**src/rtl/axi_lite_pkg.sv**
```systemverilog
// Shared types and constants for the single-outstanding AXI-lite master.
package axi_lite_pkg;

   typedef enum logic [2:0] {
      ST_IDLE,
      ST_WR_ADDR,
      ST_WR_DATA,
      ST_WR_RESP,
      ST_RD_ADDR,
      ST_RD_DATA,
      ST_RSP
   } state_e;

   localparam logic BRESP_OKAY      = 1'b0;
   localparam logic BRESP_ERR       = 1'b1;
   localparam int   DEFAULT_TIMEOUT = 64;

endpackage

```
**src/rtl/axi_timeout_cnt.sv**
```systemverilog
// Saturating handshake-wait counter; expired_o flags the last permitted wait cycle.
module axi_timeout_cnt #(
   parameter int TIMEOUT = 64
) (
   input  logic aclk,
   input  logic areset_n,
   input  logic clear_i,
   input  logic enable_i,
   output logic expired_o
);

   localparam int            CW      = $clog2(TIMEOUT);
   localparam logic [CW-1:0] CNT_MAX = CW'(TIMEOUT - 1);

   logic [CW-1:0] cnt_q;

   always_ff @(posedge aclk) begin
      if (!areset_n) begin
         cnt_q <= '0;
      end else if (clear_i) begin
         cnt_q <= '0;
      end else if (enable_i && (cnt_q != CNT_MAX)) begin
         cnt_q <= cnt_q + 1'b1;
      end
   end

   assign expired_o = (cnt_q == CNT_MAX);

endmodule

```
**src/rtl/axi_lite_master.sv**
```systemverilog
// Command/response to AXI-lite bridge: one transaction in flight, AW then W strictly
// sequential, every handshake wait bounded by TIMEOUT cycles.
module axi_lite_master
   import axi_lite_pkg::*;
#(
   parameter int ADDR_W  = 32,
   parameter int DATA_W  = 32,
   parameter int TIMEOUT = DEFAULT_TIMEOUT
) (
   input  logic              aclk,
   input  logic              areset_n,
   input  logic              cmd_valid,
   output logic              cmd_ready,
   input  logic              cmd_write,
   input  logic [ADDR_W-1:0] cmd_addr,
   input  logic [DATA_W-1:0] cmd_wdata,
   output logic              rsp_valid,
   input  logic              rsp_ready,
   output logic [DATA_W-1:0] rsp_rdata,
   output logic              rsp_err,
   output logic              rsp_timeout,
   output logic              wr_en,
   output logic              chip_en,
   output logic [ADDR_W-1:0] awaddr,
   output logic              awvalid,
   input  logic              awready,
   output logic [DATA_W-1:0] wdata,
   output logic              wvalid,
   input  logic              wready,
   input  logic              bvalid,
   input  logic              bresp,
   output logic              bready,
   output logic [ADDR_W-1:0] araddr,
   output logic              arvalid,
   input  logic              arready,
   input  logic [DATA_W-1:0] rdata,
   input  logic              rvalid,
   output logic              rready
);

   state_e            state_q;
   logic              cmd_ready_q;
   logic              rsp_valid_q;
   logic [DATA_W-1:0] rsp_rdata_q;
   logic              rsp_err_q;
   logic              rsp_timeout_q;
   logic              wr_en_q;
   logic              chip_en_q;
   logic [ADDR_W-1:0] awaddr_q;
   logic              awvalid_q;
   logic [DATA_W-1:0] wdata_q;
   logic              wvalid_q;
   logic              bready_q;
   logic [ADDR_W-1:0] araddr_q;
   logic              arvalid_q;
   logic              rready_q;

   logic              hs;
   logic              in_wait;
   logic              tmo_expired;

   // Handshake of whichever channel the current wait state is blocked on.
   always_comb begin
      hs      = 1'b0;
      in_wait = 1'b1;
      case (state_q)
         ST_WR_ADDR: hs = awvalid_q & awready;
         ST_WR_DATA: hs = wvalid_q & wready;
         ST_WR_RESP: hs = bvalid & bready_q;
         ST_RD_ADDR: hs = arvalid_q & arready;
         ST_RD_DATA: hs = rvalid & rready_q;
         default:    in_wait = 1'b0;
      endcase
   end

   axi_timeout_cnt #(
      .TIMEOUT(TIMEOUT)
   ) u_timeout (
      .aclk     (aclk),
      .areset_n (areset_n),
      .clear_i  (~in_wait | hs | tmo_expired),
      .enable_i (in_wait),
      .expired_o(tmo_expired)
   );

   always_ff @(posedge aclk) begin
      if (!areset_n) begin
         state_q       <= ST_IDLE;
         cmd_ready_q   <= 1'b1;
         rsp_valid_q   <= 1'b0;
         rsp_rdata_q   <= '0;
         rsp_err_q     <= 1'b0;
         rsp_timeout_q <= 1'b0;
         wr_en_q       <= 1'b1;
         chip_en_q     <= 1'b0;
         awaddr_q      <= '0;
         awvalid_q     <= 1'b0;
         wdata_q       <= '0;
         wvalid_q      <= 1'b0;
         bready_q      <= 1'b0;
         araddr_q      <= '0;
         arvalid_q     <= 1'b0;
         rready_q      <= 1'b0;
      end else if (in_wait && !hs && tmo_expired) begin
         // A handshake on the final wait cycle wins; only a silent slave aborts.
         awvalid_q     <= 1'b0;
         wvalid_q      <= 1'b0;
         bready_q      <= 1'b0;
         arvalid_q     <= 1'b0;
         rready_q      <= 1'b0;
         rsp_rdata_q   <= '0;
         rsp_err_q     <= 1'b1;
         rsp_timeout_q <= 1'b1;
         rsp_valid_q   <= 1'b1;
         state_q       <= ST_RSP;
      end else begin
         case (state_q)
            ST_IDLE: begin
               if (cmd_valid && cmd_ready_q) begin
                  cmd_ready_q <= 1'b0;
                  chip_en_q   <= 1'b1;
                  if (cmd_write) begin
                     awaddr_q  <= cmd_addr;
                     wdata_q   <= cmd_wdata;
                     awvalid_q <= 1'b1;
                     wr_en_q   <= 1'b0;
                     state_q   <= ST_WR_ADDR;
                  end else begin
                     araddr_q  <= cmd_addr;
                     arvalid_q <= 1'b1;
                     wr_en_q   <= 1'b1;
                     state_q   <= ST_RD_ADDR;
                  end
               end
            end
            ST_WR_ADDR: begin
               if (hs) begin
                  awvalid_q <= 1'b0;
                  wvalid_q  <= 1'b1;
                  state_q   <= ST_WR_DATA;
               end
            end
            ST_WR_DATA: begin
               if (hs) begin
                  wvalid_q <= 1'b0;
                  bready_q <= 1'b1;
                  state_q  <= ST_WR_RESP;
               end
            end
            ST_WR_RESP: begin
               if (hs) begin
                  bready_q      <= 1'b0;
                  rsp_err_q     <= (bresp == BRESP_ERR);
                  rsp_timeout_q <= 1'b0;
                  rsp_rdata_q   <= '0;
                  rsp_valid_q   <= 1'b1;
                  state_q       <= ST_RSP;
               end
            end
            ST_RD_ADDR: begin
               if (hs) begin
                  arvalid_q <= 1'b0;
                  rready_q  <= 1'b1;
                  state_q   <= ST_RD_DATA;
               end
            end
            ST_RD_DATA: begin
               if (hs) begin
                  rready_q      <= 1'b0;
                  rsp_rdata_q   <= rdata;
                  rsp_err_q     <= 1'b0;
                  rsp_timeout_q <= 1'b0;
                  rsp_valid_q   <= 1'b1;
                  state_q       <= ST_RSP;
               end
            end
            ST_RSP: begin
               if (rsp_ready) begin
                  rsp_valid_q <= 1'b0;
                  wr_en_q     <= 1'b1;
                  chip_en_q   <= 1'b0;
                  cmd_ready_q <= 1'b1;
                  state_q     <= ST_IDLE;
               end
            end
            default: state_q <= ST_IDLE;
         endcase
      end
   end

   assign cmd_ready   = cmd_ready_q;
   assign rsp_valid   = rsp_valid_q;
   assign rsp_rdata   = rsp_rdata_q;
   assign rsp_err     = rsp_err_q;
   assign rsp_timeout = rsp_timeout_q;
   assign wr_en       = wr_en_q;
   assign chip_en     = chip_en_q;
   assign awaddr      = awaddr_q;
   assign awvalid     = awvalid_q;
   assign wdata       = wdata_q;
   assign wvalid      = wvalid_q;
   assign bready      = bready_q;
   assign araddr      = araddr_q;
   assign arvalid     = arvalid_q;
   assign rready      = rready_q;

endmodule

```
**config.mk**
```make
export PLATFORM = asap7
export DESIGN_NAME = axi_lite_master
export DESIGN_NICKNAME = d
export VERILOG_FILES = /design/src/rtl/axi_lite_pkg.sv /design/src/rtl/axi_timeout_cnt.sv /design/src/rtl/axi_lite_master.sv
export SDC_FILE = /design/constraint.sdc
export NUM_CORES = 1
export LEC_CHECK = 0
export BUFFER_PORTS_ARGS = -buffer_cell BUFx2_ASAP7_75t_R
export CAP_MARGIN = 15
export CORE_ASPECT_RATIO = 1.25
export CORE_UTILIZATION = 25
export CORNER = TC
export DETAILED_ROUTE_END_ITERATION = 16
export GPL_ROUTABILITY_DRIVEN = 0
export PLACE_DENSITY = 0.46
export SYNTH_ARGS = -nofsm -noshare
export SYNTH_HDL_FRONTEND = slang
export SYNTH_SLANG_ARGS = --single-unit
```
**constraint.sdc**
```tcl
# times in ps, capacitances in fF
create_clock -name aclk -period 388 [get_ports aclk]
set_input_delay 0 -clock aclk [delete_from_list [all_inputs] [get_ports aclk]]
set_output_delay 0 -clock aclk [all_outputs]
set_load 5 [all_outputs]
```
==> impl_metrics.tcl, run 1 <==
set metrics [dict create \
    cts_max_path_buffers 2 \
    design_power_total_uw 1900 \
    ctsHtreeMaxLevel 4 \
    cellLeakagePower_uw 0.1504 \
    worst_ir_drop_vdd_v 0.003994 \
    drive_gt1_share_pct 65.82 \
    routedWlPerCell_microns 2.001 \
    clk_transition_reported_paths_ps 12 \
    drt-total-wl_microns 2927 \
    wl_m4_microns 289 \
    dr_total_vias 8893 \
    die_x_microns 19.29 \
    final_min_period_over_clock_period_pct 93.03 \
    syn_nets 838 \
    insertion_delay_ps 80 \
    critical_path.startpoint_type "flip-flop" \
    cts.sinks 148 \
    dp.final_hpwl_microns 1913 \
    most-common-layout-cells "BUFx2_ASAP7_75t_R, INVx1_ASAP7_75t_R, DFFHQNx1_ASAP7_75t_R" \
    grt_pass1_wl_microns 4242 \
    cts_setup_buffers 0 \
    cp_data_arrival_time_ps 432 \
    ff2ff_setup_slack_ps 27 \
    maxSlewHeadroom_pct 24.49 \
    route.m3.wl_microns 1426 \
    final-instance-count-excl-fill 1463 \
    die-height_microns 23.61 \
    place_inst 1092 \
    synth_ff_type "DFFHQNx1_ASAP7_75t_R" \
    areaGrowthSynthToFinish_pct 54.70 \
    syn-mean-instance-area_sq_um 0.1278 \
    timing.critical_path.fanout_max 23 \
    grt_max_degree 96 \
    largest_family_of_logic_cells_by_synthesized_area "compound AO/OA/AOI/OAI gates" \
    global_route.usage.total_pct 7.521 \
    core_area_sq_um 367.4 \
    grt.overflow.total 0 \
    antenna_cells_inserted 0 \
    post_synth_num_cell_types 33 \
    timing.hold.worst.start "arready" \
    cts-buffers-inserted 17 \
    clock_root_buffer_master "BUFx8_ASAP7_75t_R" \
    capture_endpoint_of_the_worst_hold_path "arvalid$_SDFFE_PP0P_" \
    power_density_nw_per_um2 13150 \
    worstHoldPathCells 4 \
    fraction_of_synthesized_cell_area_taken_by_the_top_area_cell_type_pct 46.21 \
    number_of_global_route_vias_before_repair 7997 \
    synth_warnings 1 \
    compound_gate_fraction_of_synth_area_pct 32.52 \
    number_of_gates_resized_after_cts 0 \
    pre_cts_slack_ps 54.82 \
    startpoint "state_q[2]$_SDFFE_PN0P_" \
    finalMaxSlewViolations 0 \
    r2r_path_end "wdata[25]$_SDFFE_PN0P_" \
    fin_tns_setup_ps 0 \
    final.min_clock_period_ps 361.0 \
    top_area_cells_in_the_synthesized_netlist "DFFHQNx1_ASAP7_75t_R, OA211x2_ASAP7_75t_R, AO21x1_ASAP7_75t_R, OA21x2_ASAP7_75t_R, INVx1_ASAP7_75t_R" \
    cpMaxStageDelayCell "DFFHQNx1_ASAP7_75t_R" \
    boundaryPins 246 \
    detailedRoute.firstIterationViolations 189 \
    max_cap_viol_count 0 \
    synth.yosys.seq_area_share_pct 46.21 \
    timing.rr.start "state_q[2]$_SDFFE_PN0P_" \
    synthSimpleGateAreaFrac_pct 8.242 \
    path_class "flip-flop to flip-flop" \
    highest_signal_layer_in_the_routed_design "M5" \
    rsz_0062_raised_after_global_routing "false" \
    reg2reg_depth 6 \
    hold_viol_final 0 \
    remaining_drc_errors 0 \
    detail_route.wirelength.m2_microns 1067 \
    critPathMostFrequentCell "AND3x1_ASAP7_75t_R" \
    worstSetupEndpointType "flip-flop" \
    critical_path.cell_chain "AND3x1 -> AND3x1 -> NAND2x2 -> BUFx3 -> OA211x2 -> BUFx2" \
    clock_tree_from_tritoncts "built" \
    placementRows 79 \
    layout_commonest_cell "BUFx2_ASAP7_75t_R" \
    port-buffer-count 245 \
    die-area_sq_um 455.4 \
    hp-class "primary input to flip-flop" \
    synth-async-reset-ratio_pct 0 \
    fmax_ghz 2.770 \
    initial_utilization_pct 25.42 \
    firstDrtPassIters 4 \
    filler_cell_count 1876 \
    synthAdderAreaFrac_pct 0 \
    ffs_latches_synth 148 \
    ant_nets 0 \
    synth_top_area_cell "DFFHQNx1_ASAP7_75t_R" \
    viasPerCell 6.079 \
    setup_violations 0 \
    clock-skew-final_ps 6.843 \
    post_synth_xor_area_fraction_pct 0.1717 \
    max_stage_delay_ps 74 \
    netlist_area_sq_um 93.40 \
    setup_ws_ps 27.03 \
    post_synthesis_instance_total 731 \
    finish.net_count 1400 \
    outcome "complete, no violations" \
    cp_data_required_time_ps 459 \
    tightest_slew_ps 241.6 \
]
[registers in the layout, summed over array words and instances (netlist names)]
signal,flops
u_timeout.cnt_q,6
wr_en,1
rready,1
cmd_ready,1
rsp_valid,1
wvalid,1
chip_en,1
rsp_timeout,1
arvalid,1
rsp_err,1
state_q,3
bready,1
wdata,32
awvalid,1
araddr,32
rsp_rdata,32
awaddr,32
[worst max path at each step]
stage                                           end  slack [ps]
floorplan           u_timeout.cnt_q[2]$_SDFFE_PP0P_         108
finish                       wdata[25]$_SDFFE_PN0P_          27
CTS                          wdata[14]$_SDFFE_PN0P_          28
global placement             awaddr[6]$_SDFFE_PN0P_          57
global route                 wdata[28]$_SDFFE_PN0P_          12
detailed placement           wdata[30]$_SDFFE_PN0P_          55
[power breakdown]
group	internal (uW)	switching, uW	total, uW
clock	391	205	596
combinational	321	371	691
sequential	586	27.3	613
total	1300	602	1900
[timing repair]
item,in CTS,in global routing
hold endpoints to repair,148,50
endpoints found under the setup margin,0,0
hold buffers,227,113
[routing by layer]
metal  track usage (%)  vias up
M1                   -     3571
M2               15.46     4670
M3               14.96      511
M4               3.690      141
M5               2.812        0
M6                   0        0
M7                   0        -
[critical path: cells and delay by family, from the launching register on]
family	cells	cell delay [ps]
buffers and inverters	2	73
and+or+nand+nor	3	156
AOI/OAI and AO/OA	1	42
DFF	1	74
[area by class of cell]
class / count / area, sq um / share of cell area, %
Timing Repair Buffer: 602 / 44.31 / 30.67
Sequential cell: 148 / 43.16 / 29.87
Multi-Input combinational cell: 372 / 38.23 / 26.46
Clock buffer: 27 / 7.203 / 4.985
Inverter: 152 / 6.663 / 4.611
Tap cell: 158 / 4.607 / 3.189
Clock inverter: 4 / 0.3208 / 0.2220
[cells in the mapped netlist (2+ instances only)]
master                count
INVx1_ASAP7_75t_R       151
DFFHQNx1_ASAP7_75t_R    148
AO21x1_ASAP7_75t_R      104
OA211x2_ASAP7_75t_R      97
OA21x2_ASAP7_75t_R       75
BUFx2_ASAP7_75t_R        41
AND2x2_ASAP7_75t_R       39
BUFx6f_ASAP7_75t_R       10
AND5x1_ASAP7_75t_R        7
NOR2x1_ASAP7_75t_R        7
BUFx3_ASAP7_75t_R         6
OR5x1_ASAP7_75t_R         6
OR3x1_ASAP7_75t_R         5
AND3x1_ASAP7_75t_R        4
AOI211x1_ASAP7_75t_R      4
NAND2x1_ASAP7_75t_R       4
AND3x2_ASAP7_75t_R        2
NAND2x2_ASAP7_75t_R       2
OA22x2_ASAP7_75t_R        2
OA31x2_ASAP7_75t_R        2
OAI21x1_ASAP7_75t_R       2
OAI22x1_ASAP7_75t_R       2
[cell families (layout without fill, tap and decap cells)]
group	count (synthesis)	after routing
compound gates	290	290
buf+inv	211	785
flops	148	148
simple gates	81	81
xor+xnor	1	1
[through the flow]
stage	instance area [sq um]	hold WS [ps]	util, %
2_1_floorplan	93.40	19.40	-
3_3_place_gp	112.2	35.80	30.53
3_5_place_dp	112.2	35.97	30.53
4_1_cts	136.3	-44.28	37.08
5_1_grt	144.5	1.198	39.32
6_report	144.5	3.526	39.32
(Power assumes the default switching activity.)
==> inputs of run 2 (changes only) <==
Settings changed: CELL_PAD_IN_SITES_DETAIL_PLACEMENT set to 1, CELL_PAD_IN_SITES_GLOBAL_PLACEMENT set to 2, PLACE_DENSITY 0.46 to 0.66, SKIP_CTS_REPAIR_TIMING set to 1.
==> impl_metrics.tcl, run 2 (synthesis results as in run 1) <==
set metrics [dict create \
    route.m3.wl_microns 1338 \
    global_route.usage.total_pct 7.243 \
    cp_data_required_time_ps 460 \
    fin_tns_setup_ps 0 \
    detailedRoute.firstIterationViolations 158 \
    firstDrtPassIters 4 \
    clock-skew-final_ps 5.767 \
    most-common-layout-cells "BUFx2_ASAP7_75t_R, INVx1_ASAP7_75t_R, DFFHQNx1_ASAP7_75t_R" \
    final.min_clock_period_ps 361.8 \
    r2r_path_end "wdata[15]$_SDFFE_PN0P_" \
    finalMaxSlewViolations 0 \
    fmax_ghz 2.764 \
    hold_viol_final 53 \
    finish.net_count 1286 \
    max_cap_viol_count 0 \
    placementRows 79 \
    reg2reg_depth 6 \
    cts.sinks 148 \
    finish.utilization_pct 37.25 \
    cp_data_arrival_time_ps 433 \
    worst_setup_path_endpoint "wdata[15]$_SDFFE_PN0P_" \
    number_of_global_route_vias_before_repair 7096 \
    combinationalPowerShare_pct 35.1 \
    failed_checks "hold timing" \
    drt-total-wl_microns 2892 \
    port-buffer-count 245 \
    netSwitchingFraction_pct 31.65 \
    wl_m4_microns 295 \
    design_power_total_uw 1919 \
    clk_transition_reported_paths_ps 12 \
    ctsHtreeMaxLevel 4 \
    insertion_delay_ps 79 \
    critical_path.startpoint_type "flip-flop" \
    timing.rr.start "state_q[1]$_SDFFE_PN0P_" \
    worst_ir_drop_vdd_v 0.004263 \
    ant_nets 0 \
    path_class "flip-flop to flip-flop" \
    clockPowerShare_pct 32.9 \
    layout_commonest_cell "BUFx2_ASAP7_75t_R" \
    power.net_switching_uw 607.2 \
    initial_utilization_pct 25.42 \
    grt_pass1_wl_microns 4043 \
    detail_route.wirelength.m2_microns 1119 \
    areaGrowthSynthToFinish_pct 46.53 \
    setup_violations 0 \
    timing.critical_path.fanout_max 31 \
    die-height_microns 23.61 \
    cell_internal_pwr_uw 1311 \
    routedWlPerCell_microns 2.142 \
    clock_tree_from_tritoncts "built" \
    dp.final_hpwl_microns 1935 \
    clock_root_buffer_master "BUFx8_ASAP7_75t_R" \
    worst_hold_slack_ps -38.75 \
    startpoint "state_q[1]$_SDFFE_PN0P_" \
    remaining_drc_errors 0 \
    outcome "finished, violations left" \
    core_area_sq_um 367.4 \
    die_x_microns 19.29 \
    dr_total_vias 8268 \
    worstSetupEndpointType "flip-flop" \
    cellLeakagePower_uw 0.1410 \
    boundaryPins 246 \
    ff2ff_setup_slack_ps 26 \
    power_density_nw_per_um2 14020 \
    cts_max_path_buffers 2 \
    rsz_0062_raised_after_global_routing "false" \
    p_seq_share_pct 32.0 \
    maxSlewHeadroom_pct 24.29 \
    tightest_slew_ps 242.3 \
    drive_gt1_share_pct 62.58 \
    grt_max_degree 92 \
    grt.overflow.total 0 \
    die-area_sq_um 455.4 \
    final_min_period_over_clock_period_pct 93.25 \
    viasPerCell 6.124 \
    antenna_cells_inserted 0 \
    hp-class "primary input to flip-flop" \
    cts-buffers-inserted 17 \
]
## run 2: cell count changes in the layout (fill, tap and decap cells not counted)
cell                      before  now
INVx6_ASAP7_75t_R              0    1
CKINVDCx5p33_ASAP7_75t_R       0    1
BUFx10_ASAP7_75t_R             2    3
BUFx24_ASAP7_75t_R             2    3
BUFx2_ASAP7_75t_R            587  474
BUFx4f_ASAP7_75t_R             4    0
## run 2: per-stage QoR
| step | cell area [sq um] | cells | setup slack (ps) | hold WS, ps |
|---|---|---|---|---|
| final | 136.9 | 1350 | 26.18 | -38.75 |
| after global routing | 136.9 | 1350 | 8.439 | -42.81 |
| after CTS | 120.4 | 1124 | 38.18 | -51.49 |
| after detailed placement | 112.2 | 1092 | 38.61 | 36.04 |
| after global placement | 112.2 | 1092 | 42.31 | 35.77 |
| after floorplan | 93.40 | 731 | 108.0 | 19.40 |
## run 2: worst min-delay path by stage
stage	start	to	slack [ps]	cells after the start
final	areset_n	cmd_ready$_SDFFE_PN1P_	-39	2
after global routing	rdata[3]	rsp_rdata[3]$_SDFFE_PP0P_	-43	3
after CTS	cmd_wdata[30]	wdata[30]$_SDFFE_PN0P_	-51	2
after detailed placement	cmd_wdata[13]	wdata[13]$_SDFFE_PN0P_	36	2
after global placement	cmd_wdata[13]	wdata[13]$_SDFFE_PN0P_	36	2
after floorplan	cmd_addr[0]	awaddr[0]$_SDFFE_PN0P_	19	1
## run 2: power groups by stage
stage / combinational, uW / sequential [uW] / clock (uW)
after global routing: 709 / 617 / 656
after global placement: 610 / 626 / 0
after floorplan: 489 / 621 / 0
after CTS: 611 / 614 / 642
final: 674 / 614 / 631
after detailed placement: 609 / 627 / 0
## run 2: critical path, cell delays in order (launching register included)
cell                  delay (ps)
DFFHQNx1_ASAP7_75t_R          87
AND3x1_ASAP7_75t_R            45
AND3x1_ASAP7_75t_R            62
NAND2x2_ASAP7_75t_R           43
BUFx6f_ASAP7_75t_R            40
OA211x2_ASAP7_75t_R           41
BUFx2_ASAP7_75t_R             21
## run 2: layout make-up
cell class	count	area, sq um
clock buffers	26	7.450
clock inverters	6	0.7582
fillers	2310	230.6
inverters	152	6.663
multi-input cells	372	38.23
flip-flops and latches	148	43.16
well taps	158	4.607
repair buffers	488	36.00
## run 2: layer usage
metal | share of wire, % | global-route usage (%)
M2 | 39 | 15.17
M3 | 46 | 13.44
M4 | 10 | 4.308
M5 | 4.8 | 2.937
M7 | 0 | 0
M6 | 0 | 0
